**src/rtl/fir_param_axis.sv**
```systemverilog
// Sequential (one MAC per cycle) FIR filter with AXI-Stream style handshakes,
// shift-loaded coefficients and a saturated output.
module fir_param_axis #(
   parameter int TAP_SIZE    = 6,
   parameter int NBR_OF_TAPS = 8,
   parameter int X_N_SIZE    = 8,
   parameter int Y_N_SIZE    = 14
) (
   input  logic                       clk,
   input  logic                       reset,
   input  logic signed [X_N_SIZE-1:0] x_n,
   input  logic                       s_axis_fir_tvalid,
   output logic                       s_axis_fir_tready,
   input  logic                       s_set_coeffs,
   input  logic signed [TAP_SIZE-1:0] coeff_in,
   input  logic                       coeff_valid,
   output logic signed [Y_N_SIZE-1:0] y_n,
   output logic                       m_axis_fir_tvalid,
   input  logic                       m_axis_fir_tready,
   output logic                       sat_flag
);

   localparam int KW    = (NBR_OF_TAPS > 1) ? $clog2(NBR_OF_TAPS) : 1;
   localparam int CW    = $clog2(NBR_OF_TAPS + 1);
   localparam int ACC_W = TAP_SIZE + X_N_SIZE + $clog2(NBR_OF_TAPS);

   localparam logic signed [ACC_W-1:0] Y_MAX = ACC_W'((64'sd1 <<< (Y_N_SIZE - 1)) - 64'sd1);
   localparam logic signed [ACC_W-1:0] Y_MIN = ACC_W'(-(64'sd1 <<< (Y_N_SIZE - 1)));

   typedef enum logic [1:0] {
      IDLE   = 2'd0,
      CONFIG = 2'd1,
      MAC    = 2'd2,
      DONE   = 2'd3
   } state_t;

   state_t                     state_q;
   logic signed [TAP_SIZE-1:0] taps_q  [NBR_OF_TAPS];
   logic signed [X_N_SIZE-1:0] buffs_q [NBR_OF_TAPS];
   logic signed [ACC_W-1:0]    acc_q;
   logic [KW-1:0]              k_q;
   logic [CW-1:0]              cnt_q;
   logic signed [Y_N_SIZE-1:0] y_q;
   logic                       sat_q;
   logic                       vld_q;

   logic signed [ACC_W-1:0]    tap_ext_d;
   logic signed [ACC_W-1:0]    smp_ext_d;
   logic signed [ACC_W-1:0]    acc_d;
   logic signed [Y_N_SIZE-1:0] y_sat_d;
   logic                       sat_d;

   // Clamp a full-precision sum into the output range; MSB of the result is the clamp flag.
   function automatic logic [Y_N_SIZE:0] saturate(input logic signed [ACC_W-1:0] v);
      logic [Y_N_SIZE:0] r;
      if (v > Y_MAX) begin
         r = {1'b1, Y_MAX[Y_N_SIZE-1:0]};
      end else if (v < Y_MIN) begin
         r = {1'b1, Y_MIN[Y_N_SIZE-1:0]};
      end else begin
         r = {1'b0, v[Y_N_SIZE-1:0]};
      end
      return r;
   endfunction

   assign s_axis_fir_tready = (state_q == IDLE) & ~s_set_coeffs;
   assign y_n               = y_q;
   assign sat_flag          = sat_q;
   assign m_axis_fir_tvalid = vld_q;

   // Current MAC step: sign-extended operands, running sum and its clamped form.
   always_comb begin
      tap_ext_d = {{(ACC_W - TAP_SIZE){taps_q[k_q][TAP_SIZE-1]}}, taps_q[k_q]};
      smp_ext_d = {{(ACC_W - X_N_SIZE){buffs_q[k_q][X_N_SIZE-1]}}, buffs_q[k_q]};
      acc_d     = acc_q + tap_ext_d * smp_ext_d;
      {sat_d, y_sat_d} = saturate(acc_d);
   end

   // Control FSM, delay line, coefficient shift register and registered outputs.
   always_ff @(posedge clk or posedge reset) begin
      if (reset) begin
         state_q <= IDLE;
         acc_q   <= '0;
         k_q     <= '0;
         cnt_q   <= '0;
         y_q     <= '0;
         sat_q   <= 1'b0;
         vld_q   <= 1'b0;
         for (int i = 0; i < NBR_OF_TAPS; i++) begin
            buffs_q[i] <= '0;
            taps_q[i]  <= '0;
         end
         taps_q[0] <= TAP_SIZE'(1);
      end else begin
         case (state_q)
            IDLE: begin
               // A coefficient request wins over a sample offered in the same cycle.
               if (s_set_coeffs) begin
                  cnt_q   <= '0;
                  state_q <= CONFIG;
               end else if (s_axis_fir_tvalid) begin
                  buffs_q[0] <= x_n;
                  for (int i = 1; i < NBR_OF_TAPS; i++) begin
                     buffs_q[i] <= buffs_q[i-1];
                  end
                  acc_q   <= '0;
                  k_q     <= '0;
                  state_q <= MAC;
               end else begin
                  state_q <= IDLE;
               end
            end
            CONFIG: begin
               if (coeff_valid) begin
                  taps_q[0] <= coeff_in;
                  for (int i = 1; i < NBR_OF_TAPS; i++) begin
                     taps_q[i] <= taps_q[i-1];
                  end
                  cnt_q <= cnt_q + CW'(1);
               end else begin
                  cnt_q <= cnt_q;
               end
               if (!s_set_coeffs || (coeff_valid && (cnt_q == CW'(NBR_OF_TAPS - 1)))) begin
                  state_q <= IDLE;
               end else begin
                  state_q <= CONFIG;
               end
            end
            MAC: begin
               acc_q <= acc_d;
               if (k_q == KW'(NBR_OF_TAPS - 1)) begin
                  k_q     <= '0;
                  y_q     <= y_sat_d;
                  sat_q   <= sat_d;
                  vld_q   <= 1'b1;
                  state_q <= DONE;
               end else begin
                  k_q <= k_q + KW'(1);
               end
            end
            DONE: begin
               if (m_axis_fir_tready) begin
                  vld_q   <= 1'b0;
                  state_q <= IDLE;
               end else begin
                  state_q <= DONE;
               end
            end
            default: begin
               vld_q   <= 1'b0;
               state_q <= IDLE;
            end
         endcase
      end
   end

endmodule

```
**config.mk**
```make
export PLATFORM = ihp-sg13g2
export DESIGN_NAME = fir_param_axis
export DESIGN_NICKNAME = d
export VERILOG_FILES = /design/src/rtl/fir_param_axis.sv
export SDC_FILE = /design/constraint.sdc
export NUM_CORES = 1
export LEC_CHECK = 0
export BUFFER_PORTS_ARGS = -buffer_cell sg13g2_buf_2
export CAP_MARGIN = 0
export CORE_MARGIN = 20
export CORE_UTILIZATION = 60
export CTS_CLUSTER_SIZE = 6
export DETAILED_ROUTE_END_ITERATION = 12
export MAX_ROUTING_LAYER = Metal4
export PLACE_DENSITY = 0.87
export SYNTH_ARGS = -nofsm -noshare
export SYNTH_HDL_FRONTEND = slang
export SYNTH_SLANG_ARGS = --single-unit
```
**constraint.sdc**
```tcl
create_clock -name clk -period 4.3 [get_ports clk]
set_input_delay 0.43 -clock clk [delete_from_list [all_inputs] [get_ports clk]]
set_output_delay 0.43 -clock clk [all_outputs]
set_load 0.02 [all_outputs]
```
==> results by group, run 1 <==
Run status
  – Status: complete, but fails checks
  – Failing checks: fanout limit

Synth
  – Top post-synthesis cells by area: dfrbpq_1, mux2_1, xnor2_1
  – Yosys warns: 1
  – Syn Area/Cell: around 17 sq um
  – Register area share after synthesis: 39.6%
  – Count of different cell masters after synthesis: 37
  – Syn_nets: 1140
  – Synth area leader: dfrbpq_1
  – Share of the synthesized area in the top cell type: between 30% and 40%
  – Cells after Synth: between 1000 and 1500
  – Mapped cell area: ~0.019 sq mm
  – Post-synth top flop: dfrbpq_1
  – FF+latch count, synth: 154

Routing
  – WL Metal2: around 19000 um
  – Vias: 8517
  – WL per Instance: approximately 27 um
  – Initial drt markers: between 400 and 500
  – DR pass1 iterations: 5
  – Metal4 WL: 1380 um
  – Post-route DRC: 0
  – Routed wl Metal3: 13900 um
  – DRT Wirelength: 33900 um
  – Post-route ant nets: 0
  – Avg Vias per Cell: 6.87

Setup path
  – Reg-to-reg slack, setup: 0.27 ns
  – Crit Path Max Fanout: 8
  – Buf+Inv Stages, Crit Path: 4
  – Slowest stage delay, CP: between 0.2 and 0.3 ns
  – R2R Path Start: k_q[2]
  – Kind of start point of the critical path: flop
  – Worst EP arrival: 4.27 ns
  – Reg2Reg Depth: 23
  – Crit. End Element: flop
  – Critical path's slowest cell: dfrbpq_2
  – Crit path required time: between 4 and 5 ns
  – Crit path max-delay family: compound AO/OA/AOI/OAI gates
  – Setup Crit Path Kind: reg -> reg
  – Critical R2R Capture: y_n[4]
  – Cells along the critical path: buf_4 > mux4_1 > mux2_2 > buf_1 > buf_1 > nand2_1 > nand2_1 > a21oi_1 > o21ai_1 > nand2_1 > o21ai_1 > nand4_1 > xor2_1 > mux2_1 > a221oi_1 > nor3_1 > a221oi_1 > or4_1 > and3_1 > xnor2_1 > a21o_2 > buf_1 > o21ai_1

CTS
  – CTS Buffer Depth: 3
  – CTS hold repair buffers: 0
  – Htree depth: 5
  – Clock Pin Slew Worst Setup and Hold Paths: around 0.030 ns
  – # clock sinks: about 150
  – Clk root buf: buf_8
  – Clock latency on the worst-skew pair: between 0.3 and 0.4 ns
  – CTS tree: done
  – Num CTS Buffers: 49

Cells and area
  – ANT cells: 0
  – Fillers: between 1000 and 1500
  – Nets@finish: around 1300
  – Area delta synth->final: 9.79%
  – Share of layout cells above drive strength 1: 8.71%

Floorplan
  – Die Height: ~220 um
  – Core area: 0.0309 sq mm
  – FP Rows: 46
  – Die X: between 200 and 250 um
  – Tapcells: 0
  – Die area: approximately 0.048 sq mm
  – Io pins: 37
  – Initial Util: between 60% and 70%

Global routing
  – First-pass GRT wire length: 54100 um
  – Total grt overflow: 0
  – Total GRT Usage: about an eighth
  – Initial antenna violation count: 0
  – Largest net degree at the start of global routing: 17
  – Vias in the first global route: about 8500

Place
  – Buffers added on ports: 36
  – HPWL Detailed: about 24000 um
  – Final GP Congestion: about 0.61

Worst hold path
  – Hold path endpoint: state_q[1]
  – WHS Path Cells: 2
  – Min-delay worst type: in -> reg
  – Hold path start: m_axis_fir_tready

Timing
  – Setup tns final: 0 ns
  – Fin crit share: a little over nine tenths
  – Fin. Hold Viols: 0
  – Fmax achieved: 0.248 GHz
  – Max-fanout violation count: 1
  – Slew Limit Fails: 0
  – Setup Skew: a little under 0.007 ns
  – Post-layout min period: between 4 and 5 ns
  – Worst-Margin Slew: approximately 0.43 ns
  – Rel. slew slack: between 80 and 90%
  – Final setup fails: 0

Flow run
  – Max cap viols: 0
state kept, by name, summed over array words and instances, names as in the netlist:
name,cells
buffs_q,64
taps_q,48
acc_q,17
y_n,14
cnt_q,4
k_q,3
state_q,2
m_axis_fir_tvalid,1
sat_flag,1
layer usage:
metal	GRT usage [%]	vias to the layer above	part of all wire (%)
Metal5	-	-	0
Metal3	13.8	242	41
Metal4	0.378	0	4.1
Metal2	24.6	3954	55
Metal1	-	4321	-
worst max path at each step:
| stage | to | slack (ns) | startpoint | depth (start not counted) |
|---|---|---|---|---|
| 2_1_floorplan | y_n[5] | 0.76 | k_q[0] | 24 |
| 3_3_place_gp | y_n[2] | 0.26 | k_q[0] | 23 |
| 3_5_place_dp | y_n[4] | 0.10 | k_q[2] | 23 |
| 4_1_cts | y_n[8] | 0.04 | k_q[2] | 23 |
| 5_1_grt | y_n[8] | -0.04 | k_q[0] | 23 |
| 6_report | y_n[4] | 0.27 | k_q[2] | 23 |
area by class of cell:
class	instances	area [sq um]	share of cell area [%]
clock inverter	6	32.7	0.156
inverter	35	192	0.920
clock buffer	49	1500	7.19
multi-input combinational	848	10400	49.8
sequential	154	7550	36.1
timing repair buffer	148	1220	5.85
cell usage in the layout, fill, tap and decap left out, types with 3 or more instances in the layout:
cell,synthesis,final
or2_1,12,12
xor2_1,25,25
buf_8,7,36
a221oi_1,26,26
a22oi_1,11,11
o21ai_1,85,85
nor3_1,18,18
and3_1,7,7
mux2_1,133,133
a21oi_1,69,68
inv_1,34,40
nand2b_1,25,25
buf_16,3,16
dfrbpq_1,154,152
nand3b_1,5,5
or4_1,4,4
nor4_1,8,8
nand2_1,113,113
xnor2_1,80,80
or3_1,4,4
and4_1,4,4
a21o_1,31,31
mux4_1,28,28
and2_1,38,38
nand4_1,13,13
nand3_1,21,21
buf_1,54,99
buf_4,7,3
nor2_1,72,72
buf_2,12,43
nor2b_1,10,10
timing repair:
item | in CTS | in global routing
setup buffers | 0 | 21
gates resized for setup | 0 | 8
endpoints found under the setup margin | 0 | 14
cell families after synthesis:
logic type                share of synthesized area, %
DFF                                               39.6
and+or+nand+nor                                   16.0
AOI/OAI and AO/OA                                 12.2
muxes                                             18.5
buffers and inverters                             5.75
xor gates and xnor gates                          8.00
stage by stage:
step | instances | hold slack, ns | utilization (%) | setup slack (ns) | instance area (sq um)
after floorplan | 1120 | 0.263 | - | 0.757 | 19000
after global placement | 1164 | 0.270 | 62.1 | 0.259 | 19200
after detailed placement | 1164 | 0.280 | 62.1 | 0.100 | 19200
after CTS | 1219 | 0.191 | 67.1 | 0.0378 | 20700
after global routing | 1240 | 0.186 | 67.7 | -0.0417 | 20900
final | 1240 | 0.209 | 67.7 | 0.269 | 20900
synth_stat cells, types with 2 or more instances:
cell and number:
buf_1 54, buf_4 7, mux2_2 2, and4_1 4, or4_1 4, xnor2_1 80, nor4_1 8, a221oi_1 26
or2_1 12, o21ai_1 85, nor2_1 72, a21o_1 31, nand4_1 13, mux4_1 28, inv_1 34, buf_2 12
and2_1 38, nor2b_1 10, or3_1 4, nand3_1 21, xor2_1 25, buf_16 3, a21oi_1 69, a22oi_1 11
nand2b_1 25, nand2_1 113, buf_8 7, nor3_1 18, nand3b_1 5, mux2_1 133, and3_1 7, dfrbpq_1 154
Power of run 1 is not shown: default switching activity piles up to over one toggle a cycle in this logic, so the estimate is an artifact.
==> inputs of run 2 (changes only) <==
- clock period: 4.3 -> 4.15 ns (I/O delays scaled with it)
==> run 2 against run 1 <==
The run still ends with fanout limit unresolved. Maximum frequency increased by 2.0%. Worst hold slack worse by 0.033 ns. Non-clock buffer count is 17 higher. Setup slack worse by 0.070 ns. Wire length up 0.20%. Register-to-register slack got worse by 0.07 ns. Critical path depth rose by 1. Cell count increased by 1.4%. Die area did not move. Core utilization is 0.58 points higher. Sequential share of layout area is 0.30 points lower. Via count grew 1.2%.
==> results by group, run 2 (same netlist as run 1, synthesis figures left out) <==
Run status
  – Status: complete, but fails checks
  – Failing checks: fanout limit

Flow run
  – Max cap viols: 0 (unchanged)

Routing
  – DRT Wirelength: 33900 um (+0.20%)
  – Vias: 8622 (+1.2%)
  – Initial drt markers: 543 (+9.9%)
  – Routed wl Metal3: 14400 um (+3.4%)
  – WL per Instance: 27.0 um (-1.2%)
  – Post-route ant nets: 0 (unchanged)
  – WL Metal2: 18200 um (-1.7%)
  – DR pass1 iterations: 5 (unchanged)
  – Top Metal Used: Metal4
  – Post-route DRC: 0 (unchanged)
  – Avg Vias per Cell: 6.86 (-0.14%)
  – Metal4 WL: 1280 um (-6.8%)

Floorplan
  – Initial Util: 61.7% (unchanged)
  – Io pins: 37 (unchanged)
  – Die Height: 218 um (unchanged)
  – Tapcells: 0 (unchanged)
  – Die area: 0.0476 sq mm (unchanged)
  – Die X: 218 um (unchanged)
  – Core area: 0.0309 sq mm (unchanged)
  – FP Rows: 46 (unchanged)

Timing
  – Fmax achieved: 0.253 GHz (+2.0%)
  – Setup ws final: 0.200 ns (-0.0697 ns)
  – Slew Limit Fails: 0 (unchanged)
  – Setup Skew: 0.0201 ns (+0.0132 ns)
  – Post-layout min period: 3.95 ns (-0.0803 ns)
  – Final setup fails: 0 (unchanged)
  – Max-fanout violation count: 1 (unchanged)
  – Rel. slew slack: 79.9% (-2.9 points)
  – Fin crit share: 95.2% (+1.5 points)
  – Worst-Margin Slew: 0.505 ns (+0.0718 ns)
  – Fin. Hold Viols: 0 (unchanged)

Place
  – HPWL Detailed: 24100 um (-1.1%)
  – Placed Instances: 1164 (unchanged)
  – Final GP Congestion: 0.609 (-0.91%)
  – Buffers added on ports: 36 (unchanged)
  – Placed Area: 0.0192 sq mm (about the same)
  – Post-place setup slack: 0.0426 ns (-0.0574 ns)

Global routing
  – Total GRT Usage: 12.8% (-0.19 points)
  – Initial antenna violation count: 0 (unchanged)
  – Total grt overflow: 0 (unchanged)
  – Vias in the first global route: 8518 (+0.52%)
  – Largest net degree at the start of global routing: 17 (unchanged)
  – First-pass GRT wire length: 53600 um (-0.98%)

Cells and area
  – Share of layout cells above drive strength 1: 10.1% (+1.4 points)
  – Area delta synth->final: 10.7%
  – Final Util: 68.3% (+0.58 points)
  – ANT cells: 0 (unchanged)
  – Top reg by flops: buffs_q
  – Commonest non-fill, non-tap cell in the layout: dfrbpq_1
  – Top flop regs: buffs_q x64, taps_q x48, acc_q x17
  – Max reg flops: 64 (unchanged)
  – Nets@finish: 1273 (+1.4%)
  – Layout Cells excl Fill: 1257 (+1.4%)
  – Fin area: 0.0211 sq mm (+0.86%)
  – Most frequent cells in the layout: dfrbpq_1, mux2_1, nand2_1

Setup path
  – Reg-to-reg slack, setup: 0.20 ns (-0.07 ns)
  – R2R Path Start: k_q[0]
  – Reg2Reg Depth: 24 (+4.3%)
  – Critical R2R Capture: y_n[11]
  – Worst EP arrival: 4.21 ns (-0.06 ns)
  – Setup Crit Path Kind: reg -> reg
  – Crit Path Max Fanout: 8 (unchanged)
  – Kind of start point of the critical path: flop
  – Crit path required time: 4.41 ns (-0.13 ns)
  – Crit. End Element: flop

CTS
  – CTS hold repair buffers: 0 (unchanged)
  – # clock sinks: 154 (unchanged)
  – Clock Pin Slew Worst Setup and Hold Paths: 0.03 ns (about the same)
  – CTS Buffer Depth: 3 (unchanged)
  – CTS tree: done
  – Clk root buf: buf_8
  – Num CTS Buffers: 49 (unchanged)
  – Clock latency on the worst-skew pair: 0.38 ns (about the same)
  – Htree depth: 5 (unchanged)

Worst hold path
  – Min-delay worst type: in -> reg
  – Hold path endpoint: state_q[1]
  – WHS Path Cells: 2 (unchanged)
  – Hold path start: m_axis_fir_tready
## run 2: cell type report
type	count	area (sq um)
multi-input combinational	848	10400
sequential	154	7550
timing repair buffer	165	1380
inverter	35	192
clock inverter	6	32.7
fill	1370	9790
clock buffer	49	1500
## run 2: worst max path at each step
stage / from / endpoint / slack, ns / cells after the start
CTS: k_q[2] / y_n[6] / 0.04 / 24
global placement: k_q[2] / y_n[3] / 0.18 / 22
floorplan: k_q[0] / y_n[5] / 0.61 / 24
detailed placement: k_q[0] / y_n[4] / 0.04 / 23
global route: k_q[0] / y_n[4] / -0.05 / 23
finish: k_q[0] / y_n[11] / 0.20 / 24
## run 2: what timing repair did
action / in CTS / in global routing
pin swaps: 0 / 24
setup endpoints to repair: 5 / 14
hold endpoints to repair: 0 / 0
resized for setup: 1 / 24
setup buffers: 0 / 38
## run 2: metal layers
metal / vias up / global-route usage [%]
Metal1: 4349 / -
Metal4: 0 / 0.277
Metal5: - / -
Metal3: 259 / 14.6
Metal2: 4014 / 23.1
## run 2: metrics by stage
step	setup TNS (ns)	hold WS [ns]
after detailed placement	0	0.281
after global routing	-0.163	0.148
after global placement	0	0.267
final	0	0.176
after floorplan	0	0.263
after CTS	0	0.173
## run 2: worst max-delay path: stages, from the launching register on
cell and delay, ns:
dfrbpq_2 0.25, buf_2 0.20, mux4_1 0.29, mux2_1 0.21, nand2_1 0.08, xnor2_1 0.11, xnor2_1 0.18, xnor2_1 0.15
xnor2_1 0.17, buf_2 0.13, o21ai_1 0.09, nand4_1 0.15, xor2_1 0.21, mux2_1 0.20, a221oi_1 0.16, nor3_1 0.09
a221oi_1 0.20, buf_1 0.12, o21ai_1 0.06, and3_1 0.16, xnor2_1 0.16, buf_1 0.11, buf_1 0.08, a221oi_1 0.17
nand2b_1 0.10
Power of run 2 is left out for the same reason.
==> inputs of run 3 (changes only) <==
- CORE_ASPECT_RATIO: unset -> 1.5
==> run 3 against run 2 <==
The flow still finishes with violations (fanout limit). Worst hold slack improved by 0.013 ns. Count of clock-buffer cells in the layout unchanged. Clock skew shrank 0.012 ns. Flip-flop and latch count unchanged. Critical path depth shrank 1. Die area is 0.62% higher. Sequential share of layout area down 0.36 points. Non-clock buffer count grew 26. Maximum frequency decreased by 0.86%. Cell count grew 2.1%.
==> results by group, run 3 (same netlist as run 1, synthesis figures left out) <==
Run status
  – Status: complete, but fails checks
  – Failing checks: fanout limit

Setup path
  – Worst EP arrival: 4.22 ns (about the same)
  – Crit Path Max Fanout: 8 (unchanged)
  – Reg2Reg Depth: 23 (-4.2%)
  – Crit. End Element: flop
  – Kind of start point of the critical path: flop
  – Reg-to-reg slack, setup: 0.17 ns (-0.03 ns)
  – R2R Path Start: k_q[0]
  – Crit path required time: 4.38 ns (-0.03 ns)
  – Critical R2R Capture: y_n[0]
  – Setup Crit Path Kind: reg -> reg

Floorplan
  – Io pins: 37 (unchanged)
  – Die X: 185 um (-15%)
  – FP Rows: 57 (+24%)
  – Die Height: 258 um (+18%)
  – Tapcells: 0 (unchanged)
  – Core area: 0.0312 sq mm (+1.1%)
  – Initial Util: 61.0% (-0.70 points)
  – Die area: 0.0479 sq mm (+0.62%)

Cells and area
  – Fin area: 0.0213 sq mm (+0.99%)
  – Fillers: 1376 (+0.44%)
  – Area delta synth->final: 11.8%
  – Storage cell area: 0.00755 sq mm (about the same)
  – Top reg by flops: buffs_q
  – Top flop regs: buffs_q x64, taps_q x48, acc_q x17
  – ANT cells: 0 (unchanged)
  – Nets@finish: 1299 (+2.0%)
  – Max reg flops: 64 (unchanged)
  – Area of the multi-input gates: 0.0105 sq mm (+0.33%)
  – Share of layout cells above drive strength 1: 9.98% (-0.13 points)
  – Most frequent cells in the layout: dfrbpq_1, buf_1, mux2_1
  – Commonest non-fill, non-tap cell in the layout: dfrbpq_1

CTS
  – CTS tree: done
  – CTS hold repair buffers: 0 (unchanged)
  – Clock latency on the worst-skew pair: 0.37 ns (about the same)
  – # clock sinks: 154 (unchanged)
  – CTS Buffer Depth: 3 (unchanged)
  – Clock Pin Slew Worst Setup and Hold Paths: 0.03 ns (about the same)
  – Num CTS Buffers: 49 (unchanged)
  – Htree depth: 5 (unchanged)
  – Clk root buf: buf_8

Routing
  – Post-route ant nets: 0 (unchanged)
  – Post-route DRC: 0 (unchanged)
  – WL per Instance: 27.2 um (+0.59%)
  – DRT Wirelength: 34800 um (+2.7%)
  – Avg Vias per Cell: 6.89 (+0.42%)
  – Initial drt markers: 621 (+14%)
  – WL Metal2: 20100 um (+10%)
  – Routed wl Metal3: 12400 um (-14%)
  – DR pass1 iterations: 4 (-1)
  – Vias: 8837 (+2.5%)
  – Metal4 WL: 2320 um (+81%)

Timing
  – Final setup fails: 0 (unchanged)
  – Rel. slew slack: 79.9% (about the same)
  – Post-layout min period: 3.98 ns (+0.0345 ns)
  – Max-fanout violation count: 1 (unchanged)
  – Worst-Margin Slew: 0.505 ns (+0.000435 ns)
  – Slew Limit Fails: 0 (unchanged)
  – Fin. Hold Viols: 0 (unchanged)
  – Fmax achieved: 0.251 GHz (-0.86%)
  – Setup tns final: 0 ns (unchanged)
  – Setup ws final: 0.165 ns (-0.0345 ns)
  – Fin crit share: 96.0% (+0.83 points)
  – Setup Skew: 0.00820 ns (-0.0119 ns)

Global routing
  – Vias in the first global route: 8325 (-2.3%)
  – Largest net degree at the start of global routing: 17 (unchanged)
  – Total grt overflow: 0 (unchanged)
  – First-pass GRT wire length: 54500 um (+1.7%)
  – Total GRT Usage: 13.3% (+0.43 points)
  – Initial antenna violation count: 0 (unchanged)

Place
  – Final GP Congestion: 0.587 (-3.7%)
  – Post-place setup slack: 0.0696 ns (+0.0269 ns)
  – Buffers added on ports: 36 (unchanged)
  – HPWL Detailed: 25000 um (+3.8%)
  – Placed Area: 0.0193 sq mm (+0.38%)

Worst hold path
  – Min-delay worst type: in -> reg
  – Hold path start: m_axis_fir_tready
  – WHS Path Cells: 2 (unchanged)
  – Hold path endpoint: state_q[1]

Flow run
  – Max cap viols: 0 (unchanged)
-- run 3: through the flow --
stage | hold WS, ns | cells | utilization, %
after floorplan | 0.263 | 1120 | -
after global placement | 0.273 | 1172 | 61.7
after detailed placement | 0.275 | 1172 | 61.7
after CTS | 0.161 | 1229 | 66.6
after global routing | 0.160 | 1283 | 68.2
final | 0.189 | 1283 | 68.2
-- run 3: repair_timing --
action / in CTS / in global routing
resized for setup: 0 / 22
endpoints found under the setup margin: 4 / 15
setup buffers: 2 / 54
pin swaps: 1 / 24
-- run 3: worst max-delay path: stages, from the launching register on --
cell      delay (ns)
dfrbpq_2        0.24
buf_8           0.13
buf_4           0.14
mux4_1          0.26
mux2_2          0.22
buf_1           0.13
nand2_1         0.08
mux2_1          0.18
o21ai_1         0.12
xnor2_1         0.11
o21ai_1         0.20
xnor2_1         0.15
xor2_1          0.23
inv_1           0.10
nor2_1          0.11
nor4_2          0.06
nand3b_1        0.18
a221oi_1        0.29
or4_1           0.16
and3_2          0.17
xnor2_1         0.15
a21o_2          0.18
buf_2           0.12
o21ai_1         0.11
-- run 3: worst max path at each step --
stage	startpoint	to	slack, ns	cells past startpoint
CTS	k_q[0]	y_n[0]	0.0004	22
global route	k_q[2]	y_n[0]	-0.11	21
finish	k_q[0]	y_n[0]	0.17	23
global placement	k_q[0]	y_n[4]	0.21	21
floorplan	k_q[0]	y_n[5]	0.61	24
detailed placement	k_q[0]	y_n[6]	0.07	24
-- run 3: final cells by class --
class	instances	area share, %
Sequential cell	154	35.4
Inverter	35	0.911
Multi-Input combinational cell	848	49.2
Timing Repair Buffer	191	7.28
Clock buffer	49	7.06
Clock inverter	6	0.153
-- run 3: metal layers --
metal / up-vias / track usage [%] / part of all wire [%]
Metal5: - / - / 0
Metal4: 0 / 0.207 / 6.7
Metal3: 347 / 12.4 / 36
Metal2: 4071 / 27.4 / 58
Metal1: 4419 / - / -
Power of run 3 is left out for the same reason.
